## src/rtl/interrupt_controller.sv

```systemverilog
// ---------------------------------------------------------------------------
// interrupt_controller
//
// Prioritising interrupt controller in front of the control unit (CU).
// Rising edges on the request lines are latched as pending bits. A
// software-written mask gates which maskable lines may be arbitrated. The
// controller then presents one request to the CU and follows the CU's
// acknowledge/return handshake.
//
// Handshake (REQUEST -> SERVICE -> IDLE):
//   A request is presented on hardwareInterrupt (NMI) or maskableInterrupt
//   (IRQ), together with a stable intVector/intId, for as long as the
//   controller is in REQUEST.
//   A one-cycle intAck in REQUEST takes the request: the selected pending
//   bit clears, the request drops and inService rises.
//   A one-cycle intDone in SERVICE ends the handler.
//   intAck outside REQUEST and intDone outside SERVICE have no effect.
//
// Optional feature (macro NESTED_NMI_EN):
//   When defined, a pending NMI preempts an active maskable handler. One
//   saved-context bit (plus the interrupted IRQ id) lets the NMI's intDone
//   resume the maskable SERVICE. An NMI arriving during NMI service is
//   latched but does not nest.
//   When undefined, an NMI during SERVICE waits in nmiPending until IDLE.
//
// Ports:
//   Clk               in   system clock, rising edge
//   reset             in   asynchronous active-high reset
//   irqLine[N]        in   maskable request lines, rising-edge triggered
//   nmiLine           in   non-maskable request line, rising-edge triggered
//   maskWrite         in   load enable for the mask register
//   maskData[N]       in   new mask value (1 = line enabled)
//   intAck            in   CU pulse: request taken
//   intDone           in   CU pulse: return from handler
//   hardwareInterrupt out  NMI request to CU
//   maskableInterrupt out  maskable request to CU
//   intVector[9]      out  handler address of the presented request
//   intId[ID_W]       out  index of the presented IRQ (0 for NMI)
//   pendingOut[N]     out  current pending bits
//   inService         out  high while a handler is active
// ---------------------------------------------------------------------------
module interrupt_controller #(
  parameter int          NUM_IRQ     = 4,
  parameter logic [8:0]  VECTOR_BASE = 9'h100,
  parameter int          ID_W        = 3
) (
  input  logic               Clk,
  input  logic               reset,
  input  logic [NUM_IRQ-1:0] irqLine,
  input  logic               nmiLine,
  input  logic               maskWrite,
  input  logic [NUM_IRQ-1:0] maskData,
  input  logic               intAck,
  input  logic               intDone,
  output logic               hardwareInterrupt,
  output logic               maskableInterrupt,
  output logic [8:0]         intVector,
  output logic [ID_W-1:0]    intId,
  output logic [NUM_IRQ-1:0] pendingOut,
  output logic               inService
);

  typedef enum logic [1:0] {
    IDLE    = 2'd0,
    REQUEST = 2'd1,
    SERVICE = 2'd2
  } state_t;

  // State registers
  state_t             state_q, state_d;
  logic               sel_nmi_q, sel_nmi_d;
  logic [ID_W-1:0]    sel_id_q, sel_id_d;
  logic [NUM_IRQ-1:0] prev_irq_q;
  logic               prev_nmi_q;
  logic [NUM_IRQ-1:0] pending_q, pending_d;
  logic               nmi_pend_q, nmi_pend_d;
  logic [NUM_IRQ-1:0] mask_q, mask_d;
`ifdef NESTED_NMI_EN
  logic               nested_q, nested_d;
  logic [ID_W-1:0]    saved_id_q, saved_id_d;
`endif

  // Registered outputs
  logic               hw_q, hw_d;
  logic               mi_q, mi_d;
  logic [8:0]         vec_q, vec_d;
  logic [ID_W-1:0]    id_q, id_d;
  logic               svc_q, svc_d;

  // Combinational helpers
  logic [NUM_IRQ-1:0] irq_rise;
  logic               nmi_rise;
  logic [NUM_IRQ-1:0] eligible;
  logic               low_found;
  logic [ID_W-1:0]    low_id;
  logic               sel_mask_en;
  logic               ack_take;
  logic [NUM_IRQ-1:0] clr_irq;

  assign irq_rise = irqLine & ~prev_irq_q;
  assign nmi_rise = nmiLine & ~prev_nmi_q;
  assign eligible = pending_q & mask_q;
  assign ack_take = (state_q == REQUEST) && intAck;

  // Lowest set index wins: scan downward so the last hit is the lowest.
  always_comb begin
    low_found = 1'b0;
    low_id    = '0;
    for (int i = NUM_IRQ - 1; i >= 0; i--) begin
      if (eligible[i]) begin
        low_found = 1'b1;
        low_id    = ID_W'(i);
      end
    end
  end

  // Mask bit of the frozen selection, and the pending bit an ack clears.
  always_comb begin
    sel_mask_en = 1'b0;
    clr_irq     = '0;
    for (int i = 0; i < NUM_IRQ; i++) begin
      if (sel_id_q == ID_W'(i)) begin
        sel_mask_en = mask_q[i];
        clr_irq[i]  = ack_take && !sel_nmi_q;
      end
    end
  end

  // A fresh edge in the same cycle as the ack's clear keeps the bit set.
  assign pending_d  = (pending_q & ~clr_irq) | irq_rise;
  assign nmi_pend_d = (nmi_pend_q & ~(ack_take && sel_nmi_q)) | nmi_rise;
  assign mask_d     = maskWrite ? maskData : mask_q;

  // Next-state logic
  always_comb begin
    state_d   = state_q;
    sel_nmi_d = sel_nmi_q;
    sel_id_d  = sel_id_q;
`ifdef NESTED_NMI_EN
    nested_d   = nested_q;
    saved_id_d = saved_id_q;
`endif
    case (state_q)
      IDLE: begin
        if (nmi_pend_q) begin
          state_d   = REQUEST;
          sel_nmi_d = 1'b1;
          sel_id_d  = '0;
        end else if (low_found) begin
          state_d   = REQUEST;
          sel_nmi_d = 1'b0;
          sel_id_d  = low_id;
        end
      end
      REQUEST: begin
        // An ack wins over a mask change seen in the same cycle: the CU has
        // already committed to the handler.
        if (intAck) begin
          state_d = SERVICE;
        end else if (!sel_nmi_q && !sel_mask_en) begin
          state_d = IDLE;
        end
      end
      SERVICE: begin
        if (intDone) begin
`ifdef NESTED_NMI_EN
          if (nested_q) begin
            // NMI handler finished: resume the interrupted maskable handler.
            state_d   = SERVICE;
            sel_nmi_d = 1'b0;
            sel_id_d  = saved_id_q;
            nested_d  = 1'b0;
          end else begin
            state_d = IDLE;
          end
`else
          state_d = IDLE;
`endif
        end
`ifdef NESTED_NMI_EN
        else if (nmi_pend_q && !sel_nmi_q) begin
          state_d    = REQUEST;
          sel_nmi_d  = 1'b1;
          sel_id_d   = '0;
          saved_id_d = sel_id_q;
          nested_d   = 1'b1;
        end
`endif
      end
      default: state_d = IDLE;
    endcase
  end

  // Moore decode of the next state, so the output registers always reflect
  // the state register one-for-one.
  always_comb begin
    hw_d  = (state_d == REQUEST) && sel_nmi_d;
    mi_d  = (state_d == REQUEST) && !sel_nmi_d;
    vec_d = '0;
    id_d  = '0;
    if (state_d == REQUEST) begin
      if (sel_nmi_d) begin
        vec_d = VECTOR_BASE;
      end else begin
        // 9-bit add wraps modulo 512 by construction.
        vec_d = VECTOR_BASE + ((9'(sel_id_d) + 9'd1) << 2);
        id_d  = sel_id_d;
      end
    end
`ifdef NESTED_NMI_EN
    svc_d = (state_d == SERVICE) || nested_d;
`else
    svc_d = (state_d == SERVICE);
`endif
  end

  always_ff @(posedge Clk or posedge reset) begin
    if (reset) begin
      state_q    <= IDLE;
      sel_nmi_q  <= 1'b0;
      sel_id_q   <= '0;
      prev_irq_q <= '0;
      prev_nmi_q <= 1'b0;
      pending_q  <= '0;
      nmi_pend_q <= 1'b0;
      mask_q     <= '0;
`ifdef NESTED_NMI_EN
      nested_q   <= 1'b0;
      saved_id_q <= '0;
`endif
      hw_q       <= 1'b0;
      mi_q       <= 1'b0;
      vec_q      <= '0;
      id_q       <= '0;
      svc_q      <= 1'b0;
    end else begin
      state_q    <= state_d;
      sel_nmi_q  <= sel_nmi_d;
      sel_id_q   <= sel_id_d;
      prev_irq_q <= irqLine;
      prev_nmi_q <= nmiLine;
      pending_q  <= pending_d;
      nmi_pend_q <= nmi_pend_d;
      mask_q     <= mask_d;
`ifdef NESTED_NMI_EN
      nested_q   <= nested_d;
      saved_id_q <= saved_id_d;
`endif
      hw_q       <= hw_d;
      mi_q       <= mi_d;
      vec_q      <= vec_d;
      id_q       <= id_d;
      svc_q      <= svc_d;
    end
  end

  assign hardwareInterrupt = hw_q;
  assign maskableInterrupt = mi_q;
  assign intVector         = vec_q;
  assign intId             = id_q;
  assign pendingOut        = pending_q;
  assign inService         = svc_q;

endmodule

```

## config.mk

```make
export PLATFORM = asap7
export DESIGN_NAME = interrupt_controller
export DESIGN_NICKNAME = d
export VERILOG_FILES = /design/src/rtl/interrupt_controller.sv
export SDC_FILE = /design/constraint.sdc
export NUM_CORES = 1
export LEC_CHECK = 0
export ABC_AREA = 1
export BUFFER_PORTS_ARGS = -buffer_cell BUFx2_ASAP7_75t_R
export CAP_MARGIN = 20
export CORE_AREA = 1.2 1.2 8.9 9.1
export CORNER = TC
export DETAILED_ROUTE_END_ITERATION = 16
export DIE_AREA = 0 0 10.1 10.3
export SYNTH_ARGS = -nofsm -noshare
export SYNTH_HDL_FRONTEND = slang
export SYNTH_SLANG_ARGS = --single-unit
```

## constraint.sdc

```tcl
# times in ps, capacitances in fF
create_clock -name Clk -period 346 [get_ports Clk]
set_clock_uncertainty 15 [all_clocks]
set_input_delay 17.3 -clock Clk [delete_from_list [all_inputs] [get_ports Clk]]
set_output_delay 17.3 -clock Clk [all_outputs]
set_load 3 [all_outputs]
```

==> results of run 1 <==
-- final cells by class --
class,instances,area [µm²]
fillers,310,30.5
tie cells,33,1.44
flip-flops and latches,27,10.2
multi-input cells,72,7.42
repair buffers,64,4.68
inverters,31,1.40
well taps,56,1.63
clock buffers,4,0.292
-- worst max-delay path: stages (launching register included) --
cell and delay (ps):
DFFASRHQNx1 81, NAND2x2 23, INVx3 17, OAI21x1 25, NAND2x1 25, OA21x2 29
OAI21x1 27, NOR2x1 16
-- power breakdown --
| part | switching, µW | internal (µW) |
|---|---|---|
| clock | 26.3 | 11.9 |
| sequential | 22.8 | 114 |
| combinational | 129 | 77.0 |
| total | 178 | 202 |
-- metal layers --
metal  track usage [%]  vias up  routed length, µm
M5                1.65        0                 14
M7                   0        -                  0
M3                8.04       74                157
M4                1.94       14                 39
M2                9.47      717                135
M1                   -      576                  -
M6                   0        0                  0
-- cell usage after synthesis --
library cell	instances	area share (%)
OA21x2	3	1.5
NAND2x1	9	4.0
OR3x1	4	1.8
INVx1	29	6.4
NAND3x1	3	2.4
INVx3	1	0.37
BUFx2	8	2.9
AND4x1	6	3.1
AOI21x1	7	4.1
BUFx3	1	0.44
INVx2	1	0.29
DFFASRHQNx1	27	52
AO21x1	5	2.2
AO22x1	1	0.66
TIEHIx1	1	0.22
NAND2x2	2	1.5
AND3x1	1	0.44
TIELOx1	1	0.22
NOR2x1	19	8.4
OAI21x1	10	5.9
OAI22x1	1	0.74
NOR2x2	1	0.74
-- stage by stage --
| stage | worst slack (ps) | total power [µW] | cells | hold slack, ps | cell area (µm²) |
|---|---|---|---|---|---|
| finish | 66.0 | 380 | 287 | 2.14 | 27.1 |
| CTS | 65.2 | 384 | 287 | 3.01 | 27.1 |
| global placement | 72.5 | 338 | 246 | 8.89 | 24.1 |
| global route | 52.3 | 400 | 287 | 6.30 | 27.1 |
| detailed placement | 68.2 | 339 | 246 | 9.06 | 24.1 |
| floorplan | 83.0 | 303 | 172 | -8.08 | 21.2 |
-- cell families (layout without fill, tap and decap cells) --
kind of cell	Yosys count	after routing	synth area share, %
other cells	2	33	0.442
buf+inv	40	99	10.4
flops	27	27	51.7
simple gates	45	45	22.3
compound gates	27	27	15.2
-- cell usage in the layout, fill, tap and decap left out, drive strengths merged --
cell type and count:
AND3 1, AND4 6, AO21 5, AO22 1
AOI21 7, BUF 68, DFFASRHQN 27, INV 31
NAND2 11, NAND3 3, NOR2 20, OA21 3
OAI21 10, OAI22 1, OR3 4, TIEHI 27
TIELO 6
-- how the worst min path moves through the flow --
| stage | from | end | slack (ps) |
|---|---|---|---|
| global route | intAck | state_q[1] | 6 |
| floorplan | irqLine[0] | prev_irq_q[0] | -8 |
| CTS | intAck | state_q[1] | 3 |
| detailed placement | irqLine[1] | prev_irq_q[1] | 9 |
| finish | reset | prev_nmi_q | 2 |
| global placement | irqLine[1] | prev_irq_q[1] | 9 |
-- state kept, by name, summed over array words and instances, names as in the netlist --
register	cells
pendingOut	4
hardwareInterrupt	1
mask_q	4
prev_irq_q	4
nmi_pend_q	1
prev_nmi_q	1
state_q	1
sel_id_q	3
sel_nmi_q	1
intId	2
maskableInterrupt	1
intVector	4
==> results.md, run 1 <==
- Ant. Diodes: 0
- Die X: 10.1 µm
- Total of max-cap violations: 0
- Slew headroom: 28.4%
- Routability Congestion: 0.498
- Period utilization: 80.9%
- FP Rows: 28
- CTS tree: built
- Drc violations: 0
- Sum Neg Setup Slack: 0 ps
- Pwr/cell area: between 10,000 and 15,000 nW/µm²
- CP Launch Type: flop
- Peak VDD IR: about 3000 µV
- Ports: 33
- DP Wirelength: about 270 µm
- Min Tclk post-route: approximately 280 ps
- Hold_buf cts: 37
- Vias: 1,381
- Max Root-Sink Buffers: 2
- # nets final: 246
- RSZ-0062 raised after global routing: false
- GRT Total Usage: 4.30%
- Worst reg2reg startpoint: state_q[1]
- Initial Util: 34.4%
- Arr. time, crit path: between 200 and 300 ps
- DR pass1 iterations: 3
- Port buffer count: 26
- Num CTS Buffers: 3
- Worst R2R Path Depth: 7
- Post-CTS Setup Bufs: 0
- Syn Inst Count: 141
- Setup Crit Path Kind: reg2reg
- # H-tree levels: 1
- Initial DRC Count: 28
- Worst skew pair latency: 51 ps
- RR Endpoint: intId[0]
- Slew Limit Fails: 0
- Core area: roughly 58 µm²
- Synthesis-to-layout area growth: 36.8%
- Seq/Total Area, Yosys: 51.7%
- Yosys reg bits: 27
- Post-cts resize count: 0
- Share of cells above drive strength 1: 32.9%
- Synth warn: 1
- Setup crit end kind: flop
- Final Setup Violations: 0
- Actual slew at the worst max-slew pin: 229 ps
- Number of global-route vias before repair: 1,387
- Largest net degree at the start of global routing: 28
- Via density: 4.81
- Achievable frequency: 3570 MHz
- Final core occ: between 40% and 50%
- Worst hold path type: in2async
- Endpoints failing hold: 0
- GR Overflow Total: 0
- Worst reg-to-reg setup slack: ~66 ps
- Critical Path Start: state_q[1]
- Post-Route WL: 346 µm
- Root Driver: BUFx2
- Run status: complete, no violations
- Critical Path Sink: intId[0]
- Pleak: 0.0165 µW
- Crit Path Max Fanout: 6
- Req. time, crit path: about 360 ps
- Clk sinks: 27
- Distinct cells, synth: 22
- Drt wl/cell: around 1.2 µm
- Mean area per synthesized cell: about 0.14 µm²
- Die Footprint: ~100 µm²
- Die Span Y: 10.3 µm
- First-pass GRT wire length: 590 µm
- Mapped Area: 19.8 µm²
- Final antenna-violating net count: 0
- Clk slew on worst S/H paths: 44 ps
Power figures use the tool's default switching activity.
==> inputs of run 2 (changes only) <==
--- a/config.mk
+++ b/config.mk
@@ -5,13 +5,13 @@
 export SDC_FILE = /design/constraint.sdc
 export NUM_CORES = 1
 export LEC_CHECK = 0
-export ABC_AREA = 1
+export ABC_AREA = 0
 export BUFFER_PORTS_ARGS = -buffer_cell BUFx2_ASAP7_75t_R
 export CAP_MARGIN = 20
-export CORE_AREA = 1.2 1.2 8.9 9.1
+export CORE_AREA = 1.2 1.2 9.1 9.3
 export CORNER = TC
 export DETAILED_ROUTE_END_ITERATION = 16
-export DIE_AREA = 0 0 10.1 10.3
+export DIE_AREA = 0 0 10.3 10.5
 export SYNTH_ARGS = -nofsm -noshare
 export SYNTH_HDL_FRONTEND = slang
 export SYNTH_SLANG_ARGS = --single-unit
==> constraint.sdc (replaced) <==
# times in ps, capacitances in fF
create_clock -name Clk -period 240 [get_ports Clk]
set_clock_uncertainty 15 [all_clocks]
set_input_delay 12 -clock Clk [delete_from_list [all_inputs] [get_ports Clk]]
set_output_delay 12 -clock Clk [all_outputs]
set_load 3 [all_outputs]
==> run 2 against run 1 <==
Net effect: the run now ends with negative setup slack unresolved; setup slack lost 75 ps; sequential power grew 35%; fmax up 12%; power is 57% higher; count of clock-buffer cells in the layout unchanged; hold slack worse by 1.5 ps; highest routed layer unchanged.
==> results.md, run 2 <==
- Run status: finished, violations left
- Failing checks: negative setup slack
- Worst path bufs/invs: 0 (-1)
- Footprint of the multi-input gates: 8.56 µm² (+15%)
- Synth Flop Type: DFFASRHQNx1
- Via density: 5.01 (+4.2%)
- Pre-CTS setup slack: -8.48 ps (-76.7 ps)
- Mapped Area: 20.9 µm² (+5.5%)
- Slew Limit Fails: 0 (unchanged)
- RSZ-0062 raised after global routing: true
- Placed insts: 262 (+6.5%)
- RR Endpoint: intVector[4]
- Synthesis-to-layout area growth: 46.0%
- Root Driver: BUFx2
- Asr flop ratio synth: 100% (unchanged)
- Drc violations: 0 (unchanged)
- Commonest non-fill, non-tap cell in the layout: BUFx2
- Endpoints failing hold: 0 (unchanged)
- Placed inst area: 26.8 µm² (+11%)
- Slew headroom: 58.3% (+30 points)
- Die Footprint: 108 µm² (+4.0%)
- Largest net degree at the start of global routing: 15 (-46%)
- Final antenna-violating net count: 0 (unchanged)
- Final core occ: 49.8% (+2.7 points)
- Worst reg-to-reg setup slack: -9 ps (-75 ps)
- Share of cells above drive strength 1: 50.8% (+18 points)
- Dominant cell type by area after synthesis: DFFASRHQNx1
- M4 WL post-DR: 29 µm (-26%)
- Crit Path Max Fanout: 4 (-2)
- Top cells by count, synth: DFFASRHQNx1, INVx1, NAND2x1, OA21x2
- Arr. time, crit path: 266 ps (-30 ps)
- Core area: 61.3 µm² (+6.5%)
- Period utilization: 104% (+23 points)
- CP Launch Type: flop
- Max Root-Sink Buffers: 2 (unchanged)
- Seq/Total Area, Yosys: 49.0% (-2.7 points)
- Critical Path Start: mask_q[1]
- Actual slew at the worst max-slew pin: 133 ps (-95.8 ps)
- Pleak: 0.0214 µW (+30%)
- Syn Inst Count: 136 (-3.5%)
- Port buffer count: 26 (unchanged)
- Routed length on M2: 170 µm (+26%)
- FP Rows: 29 (+3.6%)
- Min Tclk post-route: 249 ps (-30.6 ps)
- Total of max-cap violations: 0 (unchanged)
- Routability Congestion: 0.508 (+2.0%)
- Worst path depth: 4 (-3)
- Req. time, crit path: 257 ps (-106 ps)
- Setup crit end kind: flop
- # nets final: 267 (+8.5%)
- Final Setup Violations: 5 (+5)
- DR pass1 iterations: 2 (-1)
- PnR worst setup slack: -9.38 ps (-75.4 ps)
- Peak VDD IR: 5780 µV (+90%)
- Setup Crit Path Kind: reg2reg
- Sequential cell area: 10.2 µm² (unchanged)
- Drt wl/cell: 1.26 µm (+4.6%)
- Post-Route WL: 391 µm (+13%)
- Vias: 1,554 (+13%)
- Yosys reg bits: 27 (unchanged)
- Die X: 10.3 µm (+2.0%)
- Ports: 33 (unchanged)
- Initial Util: 34.1% (-0.32 points)
- Ant. Diodes: 0 (unchanged)
- Crit path max-delay cell type: DFFASRHQNx1
- Cell family with most CP delay: compound AO/OA/AOI/OAI gates
- Distinct cells, synth: 32 (+45%)
- Worst skew pair latency: 52 ps (about the same)
- Final Power: 598 µW (+57%)
- Worst path max stage delay: 80 ps (about the same)
- GR Overflow Total: 0 (unchanged)
- Initial DRC Count: 37 (+32%)
- DP Wirelength: 304 µm (+15%)
- Worst hold path type: in2async
- Achievable frequency: 4010 MHz (+12%)
- Die Span Y: 10.5 µm (+1.9%)
- Most frequent cells in the layout: BUFx2, DFFASRHQNx1, TIEHIx1
- Worst R2R Path Depth: 4 (-3)
- Most common cell in the netlist: DFFASRHQNx1
- Fillers: 361 (+16%)
- Final cell count without fillers: 310 (+8.0%)
- Mean area per synthesized cell: 0.154 µm² (+9.4%)
- GRT Total Usage: 4.56% (+0.26 points)
- Critical Path Sink: intVector[4]
- # H-tree levels: 1 (unchanged)
- Number of global-route vias before repair: 1,449 (+4.5%)
- M3 wire len: 177 µm (+13%)
- Post-synth top area share: 49.0% (-2.7 points)
- Synth warn: 1 (unchanged)
- First-pass GRT wire length: 645 µm (+9.3%)
- Worst reg2reg startpoint: mask_q[1]
- Synth area leaders: DFFASRHQNx1, INVx1, NAND2x1
- Finished Cell Area: 30.5 µm² (+13%)
- Clk slew on worst S/H paths: 47 ps (+2 ps)
- Worst path cell trace: OA22x2 -> AO32x2 -> OR4x1 -> AOI221x1
- CTS tree: built
- Clk sinks: 27 (unchanged)
- Num CTS Buffers: 3 (unchanged)
- Pwr/cell area: 19,600 nW/µm² (+40%)
[run 2: cell types whose count changed in the layout (fill, tap and decap cells not counted), sizes merged, moves of 4 or more]
cell   before  now
INV        31   26
AND4        6    1
BUF        68   94
OAI21      10    6
AOI21       7    1
AND3        1    5
NOR2       20    3
OA21        3   10
[run 2: worst reg2reg max path, stage delays in order (launching register included)]
cell,delay [ps]
DFFASRHQNx1,80
OA22x2,35
AO32x2,42
OR4x1,41
AOI221x1,17
[run 2: power breakdown]
part / internal, µW / switching, µW / leakage (µW)
sequential: 161 / 22.6 / 0.00470
combinational: 178 / 180 / 0.0165
clock: 17.1 / 39.9 / 0.000273
total: 356 / 243 / 0.0214
[run 2: cell type report]
type / count / area share [%]
clock buffer: 4 / 0.956
inverter: 26 / 3.97
multi-input combinational: 72 / 28.0
sequential: 27 / 33.5
tap: 58 / 5.54
tie: 33 / 4.73
timing repair buffer: 90 / 23.2
[run 2: timing repair]
item | 4_1_cts | 5_1_grt
endpoints found under the setup margin | 7 | 10
hold buffers | 40 | 0
pin swaps | 11 | 8
resized for setup | 0 | 4
hold endpoints to repair | 31 | 0
setup buffers | 1 | 3
[run 2: cell families (layout without fill, tap and decap cells)]
family	Yosys count	count (layout)	synth area share (%)
AO/OA/AOI/OAI	39	39	26.2
AND/OR/NAND/NOR	33	33	14.7
flip-flops	27	27	49.0
other	2	33	0.418
buffers and inverters	35	120	9.69
[run 2: stage by stage]
| stage | hold slack, ps | setup TNS [ps] |
|---|---|---|
| final | 0.666 | -26.9 |
| after global routing | 1.92 | -79.0 |
| after CTS | 2.35 | -32.5 |
| after floorplan | -13.4 | -6.10 |
| after detailed placement | 3.87 | -9.72 |
| after global placement | 3.47 | -3.47 |
[run 2: routing by layer]
| layer | GRT usage, % | share of wire [%] | vias to the layer above |
|---|---|---|---|
| M1 | - | - | 647 |
| M5 | 1.66 | 3.3 | 0 |
| M2 | 10.5 | 43 | 836 |
| M3 | 8.37 | 45 | 57 |
| M7 | 0 | 0 | - |
| M4 | 1.75 | 7.4 | 14 |
| M6 | 0 | 0 | 0 |
[run 2: worst min-delay path by stage]
stage	startpoint	end	slack [ps]	depth (start not counted)
after global placement	nmiLine	prev_nmi_q	3	1
after floorplan	irqLine[0]	prev_irq_q[0]	-13	0
final	reset	prev_irq_q[3]	0.7	4
after global routing	reset	prev_irq_q[3]	2	4
after CTS	reset	prev_irq_q[3]	2	4
after detailed placement	nmiLine	prev_nmi_q	4	1
==> inputs of run 3 (changes only) <==
--- a/config.mk
+++ b/config.mk
@@ -12,6 +12,7 @@
 export CORNER = TC
 export DETAILED_ROUTE_END_ITERATION = 16
 export DIE_AREA = 0 0 10.3 10.5
+export PLACE_DENSITY = 0.57
 export SYNTH_ARGS = -nofsm -noshare
 export SYNTH_HDL_FRONTEND = slang
 export SYNTH_SLANG_ARGS = --single-unit
==> run 3 against run 2 <==
Net effect: the run ends with negative hold slack, negative setup slack unresolved; clock power is 26% higher; core utilization up 0.62 points; power is 3.2% higher; fmax is 0.57% higher; critical path depth increased by 1; sequential cell count unchanged; die area unchanged; critical path type unchanged.
==> results.md, run 3 (synthesized netlist as in run 2, its figures left out) <==
- Worst reg2reg startpoint: mask_q[1]
- Failing checks: negative hold slack, negative setup slack
- Largest net degree at the start of global routing: 28 (+13)
- Core area: 61.3 µm² (unchanged)
- Crit Path Max Fanout: 5 (+1)
- Share of cells above drive strength 1: 51.2% (+0.39 points)
- # H-tree levels: 1 (unchanged)
- Via density: 5.17 (+3.1%)
- Commonest non-fill, non-tap cell in the layout: BUFx2
- Worst path bufs/invs: 1 (+1)
- Routability Congestion: 0.500 (-1.6%)
- Sum Neg Setup Slack: -17.2 ps (+9.70 ps)
- Ports: 33 (unchanged)
- Fillers: 335 (-7.2%)
- Finished Cell Area: 30.9 µm² (+1.2%)
- Slew headroom: 71.9% (+14 points)
- Setup crit end kind: flop
- Hold_ws: -1.42 ps (-2.09 ps)
- Placed inst area: 26.9 µm² (+0.22%)
- CP Launch Type: flop
- Die X: 10.3 µm (unchanged)
- Cell family with most CP delay: compound AO/OA/AOI/OAI gates
- Pleak: 0.0226 µW (+5.2%)
- Ant. Diodes: 0 (unchanged)
- # nets final: 269 (+0.75%)
- Vias: 1,613 (+3.8%)
- DR pass1 iterations: 4 (+2)
- Total of max-cap violations: 0 (unchanged)
- Req. time, crit path: 263 ps (+6 ps)
- Routed length on M2: 156 µm (-8.2%)
- Achievable frequency: 4030 MHz (+0.57%)
- Placed insts: 264 (+0.76%)
- Number of global-route vias before repair: 1,531 (+5.7%)
- Root Driver: BUFx2
- Num CTS Buffers: 3 (unchanged)
- GRT Total Usage: 4.62% (+0.065 points)
- Final antenna-violating net count: 0 (unchanged)
- DP Wirelength: 293 µm (-3.4%)
- Die Span Y: 10.5 µm (unchanged)
- Worst path cell trace: OA22x2 -> AO32x2 -> BUFx6f -> AOI211x1 -> OA221x2
- Initial DRC Count: 12 (-68%)
- PnR worst setup slack: -7.97 ps (+1.41 ps)
- Synthesis-to-layout area growth: 47.8%
- Most frequent cells in the layout: BUFx2, DFFASRHQNx1, TIEHIx1
- Worst R2R Path Depth: 5 (+1)
- M3 wire len: 195 µm (+10%)
- Max Root-Sink Buffers: 2 (unchanged)
- Endpoints failing hold: 8 (+8)
- Run status: finished, violations left
- M4 WL post-DR: 20 µm (-31%)
- Worst reg-to-reg setup slack: -8 ps (about the same)
- Min Tclk post-route: 248 ps (-1.41 ps)
- Crit path max-delay cell type: DFFASRHQNx1
- Clk sinks: 27 (unchanged)
- Final cell count without fillers: 312 (+0.65%)
- CTS tree: built
- Pwr/cell area: 20,000 nW/µm² (+1.9%)
- Initial Util: 34.1% (unchanged)
- Worst skew pair latency: 53 ps (about the same)
- Final Setup Violations: 4 (-1)
- RR Endpoint: intVector[3]
- Port buffer count: 26 (unchanged)
- Drt wl/cell: 1.24 µm (-1.4%)
- Die Footprint: 108 µm² (unchanged)
- Period utilization: 103% (-0.59 points)
- Worst path max stage delay: 83 ps (+3 ps)
- Post-Route WL: 388 µm (-0.77%)
- Setup Crit Path Kind: reg2reg
- RSZ-0062 raised after global routing: true
- Clk slew on worst S/H paths: 49 ps (+2 ps)
- Final Power: 617 µW (+3.2%)
- Peak VDD IR: 3940 µV (-32%)
- Arr. time, crit path: 271 ps (+4 ps)
- FP Rows: 29 (unchanged)
- First-pass GRT wire length: 661 µm (+2.5%)
- GR Overflow Total: 0 (unchanged)
- Slew Limit Fails: 0 (unchanged)
- Actual slew at the worst max-slew pin: 90.0 ps (-43.4 ps)
- Worst hold path type: in2async
- Drc violations: 0 (unchanged)
run 3: cell count changes in the layout (fill, tap and decap cells not counted):
cell,change
BUFx6f,+1
INVx3,-1
BUFx10,+1
BUFx3,+3
INVx2,+1
BUFx2,-3
run 3: cell type report:
type	instances	area, µm²	share of cell area, %
multi-input combinational	72	8.56	27.7
tie	33	1.44	4.67
inverter	26	1.20	3.87
sequential	27	10.2	33.1
clock buffer	4	0.423	1.37
tap	58	1.69	5.47
timing repair buffer	92	7.35	23.8
run 3: timing repair:
| action | in CTS | in global routing |
|---|---|---|
| setup buffers | 4 | 0 |
| endpoints found under the setup margin | 7 | 10 |
| gates resized for setup | 2 | 8 |
| hold endpoints to repair | 45 | 1 |
| pin swaps | 5 | 4 |
| hold buffers | 39 | 1 |
run 3: worst max-delay path by stage:
stage | start | to | slack (ps) | cells past startpoint
after CTS | mask_q[1] | intVector[3] | -7 | 5
final | mask_q[1] | intVector[3] | -8 | 5
after detailed placement | mask_q[1] | intVector[4] | -6 | 4
after global routing | mask_q[1] | intVector[3] | -13 | 5
after global placement | mask_q[1] | intVector[4] | -5 | 4
after floorplan | intVector[8] | intVector[4] | -6 | 4
run 3: worst register-to-register path, stage delays in order, from the launching register on:
cell         delay [ps]
DFFASRHQNx1          83
OA22x2               34
AO32x2               40
BUFx6f               22
AOI211x1             15
OA221x2              24
run 3: metal layers:
metal	part of all wire (%)	up-vias	global-route usage (%)
M7	0	-	0
M5	3.9	0	1.70
M1	-	651	-
M6	0	0	0
M3	50	65	9.60
M2	40	877	9.75
M4	5.2	20	1.39
run 3: through the flow:
step	hold slack, ps	util (%)	worst slack, ps
6_report	-1.42	50.4	-7.97
5_1_grt	0.419	50.4	-12.9
4_1_cts	0.442	49.9	-7.18
3_5_place_dp	4.27	43.9	-6.18
3_3_place_gp	3.89	43.9	-5.25
2_1_floorplan	-13.4	-	-6.10
run 3: power breakdown:
part / switching [µW] / internal [µW]
clock: 41.2 / 30.5
combinational: 178 / 182
sequential: 24.8 / 161
total: 244 / 373
